## src/rtl/vga_scaled_display.sv

```systemverilog
// VGA display: programmable timing, integer upscale, double-buffered
// framebuffer reads (1-clk latency) and a per-frame colour mode.
//
// Ports:
//   clk, rstn           clock, async active-low reset
//   mode[1:0]           colour mode (0 normal, 1 grey, 2 invert, 3 blank)
//   swap_req / swap_ack bank swap request level / one-clk ack pulse
//   bank                bank being displayed (writer owns ~bank)
//   vblank_start        one-clk pulse at start of vertical blank
//   fb_raddr / fb_rdata framebuffer read address / data one clk later
//   rgb, hs, vs         pixel output and active-high syncs (aligned)
//
// Build option: define VGA_TEST_PATTERN_EN to turn mode 3 into
// eight full-scale vertical colour bars across the active width.

module vga_scaled_display #(
  parameter int DW       = 12,
  parameter int AW       = 16,
  parameter int H_LEN    = 200,
  parameter int V_LEN    = 150,
  parameter int SCALE    = 4,
  parameter int CLK_DIV  = 2,
  parameter int H_ACTIVE = 800,
  parameter int H_FP     = 56,
  parameter int H_SYNC   = 120,
  parameter int H_BP     = 64,
  parameter int V_ACTIVE = 600,
  parameter int V_FP     = 37,
  parameter int V_SYNC   = 6,
  parameter int V_BP     = 23
) (
  input  logic          clk,
  input  logic          rstn,
  input  logic [1:0]    mode,
  input  logic          swap_req,
  output logic          swap_ack,
  output logic          bank,
  output logic          vblank_start,
  output logic [AW-1:0] fb_raddr,
  input  logic [DW-1:0] fb_rdata,
  output logic [DW-1:0] rgb,
  output logic          hs,
  output logic          vs
);

  localparam int H_TOTAL = H_ACTIVE + H_FP + H_SYNC + H_BP;
  localparam int V_TOTAL = V_ACTIVE + V_FP + V_SYNC + V_BP;
  localparam int HW  = $clog2(H_TOTAL + 1);
  localparam int VW  = $clog2(V_TOTAL + 1);
  localparam int DVW = $clog2(CLK_DIV);
  localparam int SW  = (SCALE > 1) ? $clog2(SCALE) : 1;
  localparam int CW  = DW / 3;
  localparam int IMG_W = (H_ACTIVE < H_LEN * SCALE) ? H_ACTIVE : H_LEN * SCALE;
  localparam int IMG_H = (V_ACTIVE < V_LEN * SCALE) ? V_ACTIVE : V_LEN * SCALE;

  localparam logic [DVW-1:0] DIV_MAX = DVW'(CLK_DIV - 1);
  localparam logic [HW-1:0]  H_MAX   = HW'(H_TOTAL - 1);
  localparam logic [VW-1:0]  V_MAX   = VW'(V_TOTAL - 1);
  localparam logic [SW-1:0]  S_MAX   = SW'(SCALE - 1);
  localparam logic [AW-1:0]  BANK_SZ = AW'(H_LEN * V_LEN);
  localparam logic [AW-1:0]  ROW_SZ  = AW'(H_LEN);

  if (CLK_DIV < 2) begin : g_bad_div
    $error("vga_scaled_display: CLK_DIV must be >= 2");
  end

  typedef enum logic [1:0] {
    M_NORM  = 2'd0,
    M_GREY  = 2'd1,
    M_INV   = 2'd2,
    M_BLANK = 2'd3
  } mode_e;

  logic [DVW-1:0] div_q, div_d;
  logic           pe;

  logic [HW-1:0]  hcnt_q, hcnt_d;
  logic [VW-1:0]  vcnt_q, vcnt_d;
  logic [SW-1:0]  hsub_q, hsub_d;
  logic [SW-1:0]  vsub_q, vsub_d;
  logic [AW-1:0]  hx_q, hx_d;
  logic [AW-1:0]  row_q, row_d;

  mode_e          mode_q;
  logic           bank_q;
  logic           ack_q;
  logic           vbs_q;
  logic           vb;

  logic [AW-1:0]  raddr_q, raddr_d;
  logic           img1_q, img1_d;
  logic           act1_q, act1_d;
  logic           hs1_q, hs1_d;
  logic           vs1_q, vs1_d;

  logic [DW-1:0]  rgb_q, rgb_d;
  logic           hs_q;
  logic           vs_q;

  logic [CW-1:0]  r_c, g_c, b_c, y_c;
  logic [CW+1:0]  sum_c;
  logic [DW-1:0]  pix_c;

`ifdef VGA_TEST_PATTERN_EN
  localparam int BAR_W = H_ACTIVE / 8;

  logic [2:0] bar1_q, bar1_d;

  function automatic logic [DW-1:0] bar_colour(input logic [2:0] idx);
    logic [2:0] c;
    unique case (idx)
      3'd0:    c = 3'b111;
      3'd1:    c = 3'b110;
      3'd2:    c = 3'b011;
      3'd3:    c = 3'b010;
      3'd4:    c = 3'b101;
      3'd5:    c = 3'b100;
      3'd6:    c = 3'b001;
      default: c = 3'b000;
    endcase
    return DW'({{CW{c[2]}}, {CW{c[1]}}, {CW{c[0]}}});
  endfunction

  // Bar index by threshold compares; avoids a divider on hcnt.
  always_comb begin
    bar1_d = '0;
    for (int k = 1; k < 8; k++) begin
      if (hcnt_q >= HW'(k * BAR_W)) bar1_d = 3'(k);
    end
  end
`endif

  assign pe = (div_q == '0);
  assign div_d = (div_q == DIV_MAX) ? '0 : div_q + DVW'(1);

  assign vb = pe && (hcnt_q == '0) && (vcnt_q == VW'(V_ACTIVE));

  // Raster counters plus scaled source position. Sub-counters only
  // run inside the image so hx/row_base stay within one bank.
  always_comb begin
    hcnt_d = hcnt_q;
    vcnt_d = vcnt_q;
    hsub_d = hsub_q;
    vsub_d = vsub_q;
    hx_d   = hx_q;
    row_d  = row_q;
    if (pe) begin
      if (hcnt_q == H_MAX) begin
        hcnt_d = '0;
        hsub_d = '0;
        hx_d   = '0;
        if (vcnt_q == V_MAX) begin
          vcnt_d = '0;
          vsub_d = '0;
          row_d  = '0;
        end else begin
          vcnt_d = vcnt_q + VW'(1);
          if (vcnt_q < VW'(IMG_H - 1)) begin
            if (vsub_q == S_MAX) begin
              vsub_d = '0;
              row_d  = row_q + ROW_SZ;
            end else begin
              vsub_d = vsub_q + SW'(1);
            end
          end
        end
      end else begin
        hcnt_d = hcnt_q + HW'(1);
        if (hcnt_q < HW'(IMG_W - 1)) begin
          if (hsub_q == S_MAX) begin
            hsub_d = '0;
            hx_d   = hx_q + AW'(1);
          end else begin
            hsub_d = hsub_q + SW'(1);
          end
        end
      end
    end
  end

  always_comb begin
    raddr_d = (bank_q ? BANK_SZ : '0) + row_q + hx_q;
    img1_d  = (hcnt_q < HW'(IMG_W)) && (vcnt_q < VW'(IMG_H));
    act1_d  = (hcnt_q < HW'(H_ACTIVE)) && (vcnt_q < VW'(V_ACTIVE));
    hs1_d   = (hcnt_q >= HW'(H_ACTIVE + H_FP)) &&
              (hcnt_q <  HW'(H_ACTIVE + H_FP + H_SYNC));
    vs1_d   = (vcnt_q >= VW'(V_ACTIVE + V_FP)) &&
              (vcnt_q <  VW'(V_ACTIVE + V_FP + V_SYNC));
  end

  always_comb begin
    r_c   = fb_rdata[3*CW-1 -: CW];
    g_c   = fb_rdata[2*CW-1 -: CW];
    b_c   = fb_rdata[CW-1:0];
    sum_c = {2'b00, r_c} + {1'b0, g_c, 1'b0} + {2'b00, b_c};
    y_c   = sum_c[CW+1:2];
    pix_c = '0;
    unique case (mode_q)
      M_NORM:  pix_c = fb_rdata;
      M_GREY:  pix_c = DW'({y_c, y_c, y_c});
      M_INV:   pix_c = ~fb_rdata;
      M_BLANK: pix_c = '0;
      default: pix_c = '0;
    endcase
    rgb_d = (act1_q && img1_q) ? pix_c : '0;
`ifdef VGA_TEST_PATTERN_EN
    if (mode_q == M_BLANK) begin
      rgb_d = act1_q ? bar_colour(bar1_q) : '0;
    end
`endif
  end

  always_ff @(posedge clk or negedge rstn) begin
    if (!rstn) begin
      div_q   <= '0;
      hcnt_q  <= '0;
      vcnt_q  <= '0;
      hsub_q  <= '0;
      vsub_q  <= '0;
      hx_q    <= '0;
      row_q   <= '0;
      mode_q  <= M_NORM;
      bank_q  <= 1'b0;
      ack_q   <= 1'b0;
      vbs_q   <= 1'b0;
      raddr_q <= '0;
      img1_q  <= 1'b0;
      act1_q  <= 1'b0;
      hs1_q   <= 1'b0;
      vs1_q   <= 1'b0;
      rgb_q   <= '0;
      hs_q    <= 1'b0;
      vs_q    <= 1'b0;
`ifdef VGA_TEST_PATTERN_EN
      bar1_q  <= '0;
`endif
    end else begin
      div_q  <= div_d;
      hcnt_q <= hcnt_d;
      vcnt_q <= vcnt_d;
      hsub_q <= hsub_d;
      vsub_q <= vsub_d;
      hx_q   <= hx_d;
      row_q  <= row_d;
      vbs_q  <= vb;
      ack_q  <= vb && swap_req;
      if (vb) begin
        mode_q <= mode_e'(mode);
        if (swap_req) bank_q <= ~bank_q;
      end
      if (pe) begin
        raddr_q <= raddr_d;
        img1_q  <= img1_d;
        act1_q  <= act1_d;
        hs1_q   <= hs1_d;
        vs1_q   <= vs1_d;
        rgb_q   <= rgb_d;
        hs_q    <= hs1_q;
        vs_q    <= vs1_q;
`ifdef VGA_TEST_PATTERN_EN
        bar1_q  <= bar1_d;
`endif
      end
    end
  end

  assign swap_ack     = ack_q;
  assign bank         = bank_q;
  assign vblank_start = vbs_q;
  assign fb_raddr     = raddr_q;
  assign rgb          = rgb_q;
  assign hs           = hs_q;
  assign vs           = vs_q;

endmodule

```

## config.mk

```make
export PLATFORM = asap7
export DESIGN_NAME = vga_scaled_display
export DESIGN_NICKNAME = d
export VERILOG_FILES = /design/src/rtl/vga_scaled_display.sv
export SDC_FILE = /design/constraint.sdc
export NUM_CORES = 1
export LEC_CHECK = 0
export BUFFER_PORTS_ARGS = -buffer_cell BUFx2_ASAP7_75t_R
export CAP_MARGIN = 30
export CORE_MARGIN = 2
export CORE_UTILIZATION = 61
export CORNER = TC
export DETAILED_ROUTE_END_ITERATION = 8
export GPL_TIMING_DRIVEN = 0
export PLACE_DENSITY = 0.82
export SYNTH_ARGS = -nofsm -noshare
export SYNTH_HDL_FRONTEND = slang
export SYNTH_SLANG_ARGS = --single-unit
export TNS_END_PERCENT = 10
```

## constraint.sdc

```tcl
# times in ps, capacitances in fF
create_clock -name clk -period 600 [get_ports clk]
set_clock_uncertainty 10 [all_clocks]
set_input_delay 120 -clock clk [delete_from_list [all_inputs] [get_ports clk]]
set_output_delay 120 -clock clk [all_outputs]
set_load 2 [all_outputs]
```

==> results.md, run 1 <==
- The global-route track usage on M2 is 17.7%.
- The floorplan step defined a die boundary enclosing 255 um^2.
- The final layout contains 792 nets.
- The total detailed-routing wirelength is 1610 um.
- The clock passes through at most 2 buffers.
- The max-cap check violation count is 0.
- The data arrival at the endpoint of the critical path is 553 ps.
- After routing the design area is 99.9 um^2.
- Walking the worst path, the cells encountered are INVx1 > FAx1 > NOR3x1 > FAx1 > INVx1 > AO32x1 > AO21x1 > AO32x1 > XOR2x2 > OA21x2.
- The library cell occupying the most area in the post-synthesis netlist is DFFASRHQNx1_ASAP7_75t_R.
- Dividing total power by cell area gives a power density of 2550 nW/um^2.
- The count of unresolved DRC violations after routing is 0.
- After synthesis, the cell types taking the most area are DFFASRHQNx1_ASAP7_75t_R 40%, XNOR2x2_ASAP7_75t_R 6.2%, XOR2x2_ASAP7_75t_R 4.8%.
- Setup violations remaining at the end of the flow were counted as 0.
- The max-slew violation total from the final report was 0.
- The kind of path behind the tightest hold check is register to register.
- The clock network latency to the later pin of the worst-skew pair is 66 ps.
- The number of cells in the design after placement is 838.
- In the detailed route, the total length drawn on M4 is 162 um.
- The number of library cell types mapped by synthesis is 40.
- The tree is rooted in a BUFx4_ASAP7_75t_R.
- The instance area at placement is 98.2 um^2.
- The number of standard cells after synthesis is 609.
- Sequential cells were found to cover 40.4% of the synthesized design area.
- The TritonCTS clock tree is built.
- For this configuration, the core starts out at a cell density of 63.3%.
- The tree built by TritonCTS fans out to 93 sinks.
- The finished layout holds 854 standard cells, fillers aside.
- The peak supply drop is 0.00147 V.
- The end of the worst register-to-register path is fb_raddr[14]$_DFFE_PN0N_.
- The routed design uses 840 um of M3 wire.
- Global routing used 7.62% of the available tracks.
- The HPWL after detailed placement is 1280 um.
- The number of global-route vias before repair came to 5502.
- The top-level port count is 50.
- The count of standard-cell rows is 43.
- Measured along the x axis, the die boundary spans 16.0 um.
- The leakage power total is 83.2 nW.
- The number of storage elements in the synthesis netlist is 93.
- The area added between synthesis and finish is 14.4%.
- The path with the worst hold slack has its endpoint at div_q$_DFF_PN0_.
- After detailed routing, the average wire length per cell comes to 1.88 um.
- From bottom edge to top edge, the die measures 16.0 um.
- In this run the tool buffered the top-level ports with 49 buffer cells.
- The core region is 138 um^2.
- Setup repair after global routing left no endpoint under its margin.
- In this run the number of cells on the critical path is 10.
- The total number of H-tree levels is 3.
- The total count of hold-check failures in the final report is 0.
- The origin of the critical flop-to-flop path is bank$_DFFE_PN0P_.
- The worst-case headroom to the max-slew limit is 51.5%.
- At the pin with the least slew margin, the transition time is 155 ps.
- Dividing the final minimum period by the clock period gives 85.7%.
- On the critical path, the stage with the largest delay is an instance of DFFASRHQNx1_ASAP7_75t_R.
- In this run the mean area of a mapped cell was 0.143 um^2.
- The maximum fanout encountered on the critical timing path is 5.
- The routed design could run at a clock period as short as 514 ps.
- Counting cells, the worst reg-to-reg path comes to 10.
- Buffers added to address setup during post-CTS repair amount to 0.
- The run finished with clean final reports.
- Static timing analysis puts the maximum clock frequency at 1940 MHz.
- The register clock-pin slew on the reported worst setup and hold paths is 28 ps.
- In the final routing, the length of wire on M2 measures 564 um.
- The cell family contributing the most delay on the critical path is compound AO/OA/AOI/OAI gates.
- The global-route wire length before repair is 2630 um.
- Summing every instance area after synthesis gives 87.3 um^2.
- The critical path starts at bank$_DFFE_PN0P_.
- The depth of the worst hold-timing path is 0.
- At the end of routability-driven placement, the weighted congestion stood at 0.588.
- In this run, post-CTS hold repair placed 0 buffers.
- The core occupancy in the finished layout is 72.4%.
- In this run, the number of DRC markers left after iteration 0 of detailed routing was 194.
- Global routing finished with a remaining overflow of 0.
- The number of diodes added for antenna fixing is 0.
- The slack of the worst reg-to-reg path is 86 ps.
- Cells with a size suffix above 1 make up 31.4% of the layout.
- The post-cts gate resize count is 0.
- The area fraction of the dominant cell type after synthesis is 40.4%.
- The remaining number of nets flagged by the antenna check after routing is 0.
- For the final routed database, the setup TNS stands at 0 ps.
- After detailed routing, the number of vias per cell comes to 7.02.
- The count of buffer and inverter cells on the critical path is 2.
- The critical path in this run is classified as register to register.
- For this run, the number of Yosys warnings is 1.
- The maximum number of pins on one net before global-route repair is 46.
- The M4 capacity usage during global routing is 1.16%.
- In this design, the stage delay of the slowest critical-path cell is 97 ps.
- In this run the most used layer during global routing was M2.
- The required time reported for the critical path endpoint is 639 ps.
- The M3 track demand over resource is 16.2%.
- The number of detailed-route iterations in the first pass is 4.
- The via count is 5999.
- STA classifies the critical path endpoint as a register.
- The startpoint kind of the worst setup timing path is a register.
- Buffers inserted during clock tree synthesis total 9.
- In this run the most critical hold path is launched from div_q$_DFF_PN0_.
==> per-stage QoR <==
stage	hold WS, ps	worst slack (ps)	power, mW
2_1_floorplan	37.9	118	0.140
3_3_place_gp	39.1	87.3	0.149
3_5_place_dp	39.4	89.1	0.151
4_1_cts	39.7	82.3	0.256
5_1_grt	39.9	66.1	0.263
6_report	40.7	85.6	0.255
==> cell usage after synthesis (all sizes together) <==
master	count
AND2	22
AND3	32
AND4	4
AND5	1
AO21	32
AO211	2
AO22	2
AO221	2
AO31	2
AO32	6
AOI21	10
AOI211	2
AOI22	5
BUF	30
DFFASRHQN	93
FA	12
INV	86
MAJ	6
NAND2	41
NAND3	3
NOR2	22
NOR3	1
OA21	22
OA211	5
OA22	9
OA222	1
OAI21	17
OAI22	13
OR2	14
OR3	29
OR4	14
OR5	8
TIEHI	1
XNOR2	34
XOR2	26
==> worst register-to-register path: cells and delay by family, from the launching register on <==
kind	cells	stage delay [ps]
DFF	1	97
buffers and inverters	2	82
adders and majority gates	2	116
xor gates and xnor gates	1	33
and+or+nand+nor	1	44
AOI/OAI and AO/OA	4	117
==> registers in the layout (all words and copies together) (netlist names), 2 cells and up <==
register	flops
mode_q	2
fb_raddr	16
row_q	13
hcnt_q	11
rgb	12
hsub_q	2
vsub_q	2
vcnt_q	10
hx_q	16
==> worst max path at each step <==
stage	endpoint	slack, ps
4_1_cts	fb_raddr[14]$_DFFE_PN0N_	82
5_1_grt	fb_raddr[14]$_DFFE_PN0N_	66
3_5_place_dp	fb_raddr[14]$_DFFE_PN0N_	89
6_report	fb_raddr[14]$_DFFE_PN0N_	86
3_3_place_gp	fb_raddr[14]$_DFFE_PN0N_	87
2_1_floorplan	fb_raddr[14]$_DFFE_PN0N_	118
==> placed cells by master (no fill, tap or decap), types with 2 or more instances in the layout <==
master,count
AOI22x1_ASAP7_75t_R,5
AOI211x1_ASAP7_75t_R,2
AO21x1_ASAP7_75t_R,32
AOI21x1_ASAP7_75t_R,10
MAJx2_ASAP7_75t_R,6
OA211x2_ASAP7_75t_R,5
OAI22x1_ASAP7_75t_R,13
AND4x1_ASAP7_75t_R,4
BUFx3_ASAP7_75t_R,4
OA21x2_ASAP7_75t_R,22
AND2x2_ASAP7_75t_R,21
AO22x1_ASAP7_75t_R,2
OA22x2_ASAP7_75t_R,9
AO211x2_ASAP7_75t_R,2
BUFx2_ASAP7_75t_R,74
NOR2x1_ASAP7_75t_R,22
AND3x1_ASAP7_75t_R,32
AO32x1_ASAP7_75t_R,6
OAI21x1_ASAP7_75t_R,17
FAx1_ASAP7_75t_R,12
AO31x2_ASAP7_75t_R,2
INVx3_ASAP7_75t_R,2
INVx4_ASAP7_75t_R,2
INVx1_ASAP7_75t_R,85
AO221x1_ASAP7_75t_R,2
NAND2x1_ASAP7_75t_R,41
TIEHIx1_ASAP7_75t_R,93
OR3x1_ASAP7_75t_R,29
OR4x1_ASAP7_75t_R,14
XNOR2x2_ASAP7_75t_R,34
NAND3x1_ASAP7_75t_R,3
BUFx4_ASAP7_75t_R,9
XOR2x2_ASAP7_75t_R,26
OR2x2_ASAP7_75t_R,14
OR5x1_ASAP7_75t_R,8
DFFASRHQNx1_ASAP7_75t_R,93
==> layer usage <==
| layer | vias up | share of wire (%) |
|---|---|---|
| M7 | - | 0 |
| M6 | 0 | 0 |
| M5 | 0 | 2.4 |
| M4 | 39 | 10 |
| M3 | 397 | 52 |
| M2 | 3335 | 35 |
| M1 | 2228 | - |
==> cell type report <==
cell class,count,area (um^2)
clock inverters,4,0.365
tie cells,93,4.07
fillers,707,38.0
clock buffers,12,1.37
inverters,86,3.79
multi-input cells,399,45.9
well taps,86,2.51
flip-flops and latches,93,35.3
plain buffers,30,2.35
repair buffers,51,4.34
==> logic make-up (layout without fill, tap and decap cells) <==
kind of cell | after synthesis | in the layout | synth area share [%]
simple gates | 191 | 191 | 20.1
compound gates | 130 | 130 | 17.7
buf+inv | 116 | 183 | 7.03
flops | 93 | 93 | 40.4
xor+xnor | 60 | 60 | 11.0
fa+ha+maj | 18 | 18 | 3.71
other cells | 1 | 93 | 0.0501
==> where the power goes <==
group | switching [mW] | internal (mW) | total [mW]
clock | 0.0635 | 0.0447 | 0.108
sequential | 0.00107 | 0.116 | 0.117
combinational | 0.0177 | 0.0121 | 0.0299
Power figures use the tool's default switching activity.
==> run 2: changes to the inputs <==
CELL_PAD_IN_SITES_DETAIL_PLACEMENT = 1   (was not set)
CELL_PAD_IN_SITES_GLOBAL_PLACEMENT = 1   (was not set)
CORE_UTILIZATION = 50   (was 61)
PLACE_DENSITY = 0.83   (was 0.82)
TNS_END_PERCENT = not set   (was 10)
==> results.md, run 2 (synthesized netlist as in run 1, its figures left out) <==
- The kind of path behind the tightest hold check is input pin to async pin (was register to register).
- The area added between synthesis and finish is 15.4% (was 14.4%).
- The effective utilization at floorplan is 51.3% (was 63.3%).
- The maximum fanout encountered on the critical timing path came to 5 (unchanged).
- The total detailed-routing wirelength is 1750 um (was 1610 um).
- The peak supply drop is 0.00117 V (was 0.00147 V).
- The count of buffers added by post-CTS timing repair for setup is 0 (unchanged).
- The cts-stage hold buffer count is 0 (unchanged).
- The maximum buffer depth of the clock tree was 2 (unchanged).
- The number of detailed-route iterations in the first pass came to 2 (was 4).
- The switching power share of the total is 36.0% (was 32.2%).
- Outcome: finished clean (unchanged).
- The actual transition at the worst max-transition pin is 158 ps (was 155 ps).
- The M4 wire length is 116 um (was 162 um).
- Commonest non-fill, non-tap cells in the layout: 93 x DFFASRHQNx1_ASAP7_75t_R, 93 x TIEHIx1_ASAP7_75t_R, 85 x INVx1_ASAP7_75t_R (unchanged).
- The final-layout worst hold slack is 37.3 ps (was 40.7 ps).
- The peak clock frequency supported by timing is 1890 MHz (was 1940 MHz).
- The kind of critical path is register to register (unchanged).
- The total number of H-tree levels is 3 (unchanged).
- The startpoint kind of the worst setup timing path is a register (unchanged).
- The clock network latency to the later pin of the worst-skew pair is 68 ps (was 66 ps).
- The count of standard-cell rows is 48 (was 43).
- The M2 wire length was 672 um (was 564 um).
- The minimum setup slack in the final design is 71.0 ps (was 85.6 ps).
- The area of the die was 296 um^2 (was 255 um^2).
- The CTS root buffer is BUFx4_ASAP7_75t_R (unchanged).
- The height of the die is 17.2 um (was 16.0 um).
- The maximum number of pins on one net before global-route repair was 40 (was 46).
- The detailed-placement wirelength estimate came to 1400 um (was 1280 um).
- The number of cells in the design after placement is 848 (was 838).
- The required time reported for the critical path endpoint is 642 ps (was 639 ps).
- The via density per instance is 6.91 (was 7.02).
- The M3 wirelength from detailed routing is 915 um (was 840 um).
- The TritonCTS clock tree is built (unchanged).
- The CTS sink count is 93 (unchanged).
- The data arrival at the endpoint of the critical path came to 571 ps (was 553 ps).
- The total count of hold-check failures in the final report was 0 (unchanged).
- The remaining global-route overflow came to 0 (unchanged).
- The leakage power total was 83.2 nW (about the same).
- The area of the core is 170 um^2 (was 138 um^2).
- The critical path capture point type is a register (unchanged).
- The critical path's largest stage delay is 99 ps (was 97 ps).
- The post-cts gate resize count is 0 (unchanged).
- The worst-case headroom to the max-slew limit is 50.8% (was 51.5%).
- The count of buffer and inverter cells on the critical path is 2 (unchanged).
- The max-slew violation total from the final report was 0 (unchanged).
- The relative contribution of sequential cells to total power came to 45.7% (was 45.9%).
- The final cell count without fillers came to 864 (was 854).
- The final period demand of the worst path is 529 ps (was 514 ps).
- The worst-path cell with the longest stage delay is DFFASRHQNx1_ASAP7_75t_R (unchanged).
- The layout net count came to 792 (unchanged).
- The cell family contributing the most delay on the critical path was adder cells (was compound AO/OA/AOI/OAI gates).
- The CTS buffer count came to 9 (unchanged).
- The max-cap check violation count is 0 (unchanged).
- The final routed wire length divided by cell count is 2.02 um (was 1.88 um).
- The part of the total power dissipated in combinational logic came to 11.6% (was 11.7%).
- The power density over the cells was 2540 nW/um^2 (was 2550 nW/um^2).
- The core occupancy in the finished layout is 59.3% (was 72.4%).
- The fraction of final layout cells sized beyond drive strength 1 is 31.4% (unchanged).
- The first-iteration detailed-routing DRC count is 140 (was 194).
- The number of global-route vias before repair is 5697 (was 5502).
- The worst slack at placement was 75.9 ps (was 89.1 ps).
- The global-route wire length before repair came to 2810 um (was 2630 um).
- The final weighted congestion in routability-driven placement is 0.567 (was 0.588).
- The sum of negative setup slack is 0 ps (unchanged).
- The via count is 5966 (was 5999).
- The register clock-pin slew on the reported worst setup and hold paths is 32 ps (was 28 ps).
- The count of unresolved DRC violations after routing is 0 (unchanged).
- The number of diodes added for antenna fixing was 0 (unchanged).
- The top-level port count was 50 (unchanged).
- The count of final setup violators is 0 (unchanged).
- The total routing usage reported by global routing is 7.10% (was 7.62%).
- The clock share of power was 42.7% (was 42.4%).
- The remaining number of nets flagged by the antenna check after routing is 0 (unchanged).
- The number of buffer cells added on primary ports is 49 (unchanged).
- The die width is 17.2 um (was 16.0 um).
- The power spent charging and discharging nets is 0.0922 mW (was 0.0823 mW).
- Ordered cell list for the critical path: INVx1 > FAx1 > NOR3x1 > FAx1 > INVx1 > AO32x1 > AO21x1 > AO32x1 > XOR2x2 > OA21x2 (unchanged).
- The part of the cycle the worst path needs is 88.2% (was 85.7%).
- The cell-internal power is 0.164 mW (was 0.173 mW).
- RSZ-0062 raised after global routing: false (unchanged).
run 2: cell types whose count changed in the layout (fill, tap and decap cells not counted):
cell / change
BUFx10_ASAP7_75t_R: -1
BUFx8_ASAP7_75t_R: -1
CKINVDCx5p33_ASAP7_75t_R: +1
BUFx2_ASAP7_75t_R: -1
CKINVDCx6p67_ASAP7_75t_R: +1
INVx5_ASAP7_75t_R: +2
CKINVDCx8_ASAP7_75t_R: +1
INVx4_ASAP7_75t_R: -2
run 2: worst paths after layout:
kind | from | endpoint | slack, ps | depth (start not counted)
min | rstn | rgb[7]$_DFFE_PN0N_ | 37 | 1
max in group asynchronous | rstn | vcnt_q[8]$_DFFE_PN0P_ | 425 | 3
min reg2reg | div_q$_DFF_PN0_ | div_q$_DFF_PN0_ | 39 | 0
max | bank$_DFFE_PN0P_ | fb_raddr[14]$_DFFE_PN0N_ | 71 | 10
min in group clk | div_q$_DFF_PN0_ | div_q$_DFF_PN0_ | 39 | 0
max reg2reg | bank$_DFFE_PN0P_ | fb_raddr[14]$_DFFE_PN0N_ | 71 | 10
run 2: power by group through the flow:
| stage | sequential [mW] | combinational, mW | clock (mW) |
|---|---|---|---|
| floorplan | 0.121 | 0.0191 | 0 |
| global placement | 0.121 | 0.0276 | 0 |
| detailed placement | 0.121 | 0.0297 | 0 |
| CTS | 0.117 | 0.0297 | 0.111 |
| global route | 0.117 | 0.0315 | 0.117 |
| finish | 0.117 | 0.0298 | 0.109 |
run 2: cell type report:
class / instances / area (um^2)
clock inverter: 7 / 1.39
inverter: 86 / 3.79
fill: 1219 / 69.3
tie: 93 / 4.07
buffer: 30 / 2.35
timing repair buffer: 51 / 4.34
tap: 96 / 2.80
multi-input combinational: 399 / 45.9
clock buffer: 9 / 0.919
sequential: 93 / 35.3
run 2: per-stage QoR:
stage          area [um^2]  power, mW
2_1_floorplan         91.3      0.140
3_3_place_gp          97.7      0.149
3_5_place_dp          98.5      0.151
4_1_cts                101      0.258
5_1_grt                101      0.266
6_report               101      0.256
run 2: layer usage:
metal  vias to the layer above  track usage (%)
M2                        3417             16.1
M3                         272             15.1
M7                           -                0
M4                          48             1.33
M5                           2             1.79
M6                           0                0
M1                        2227                -
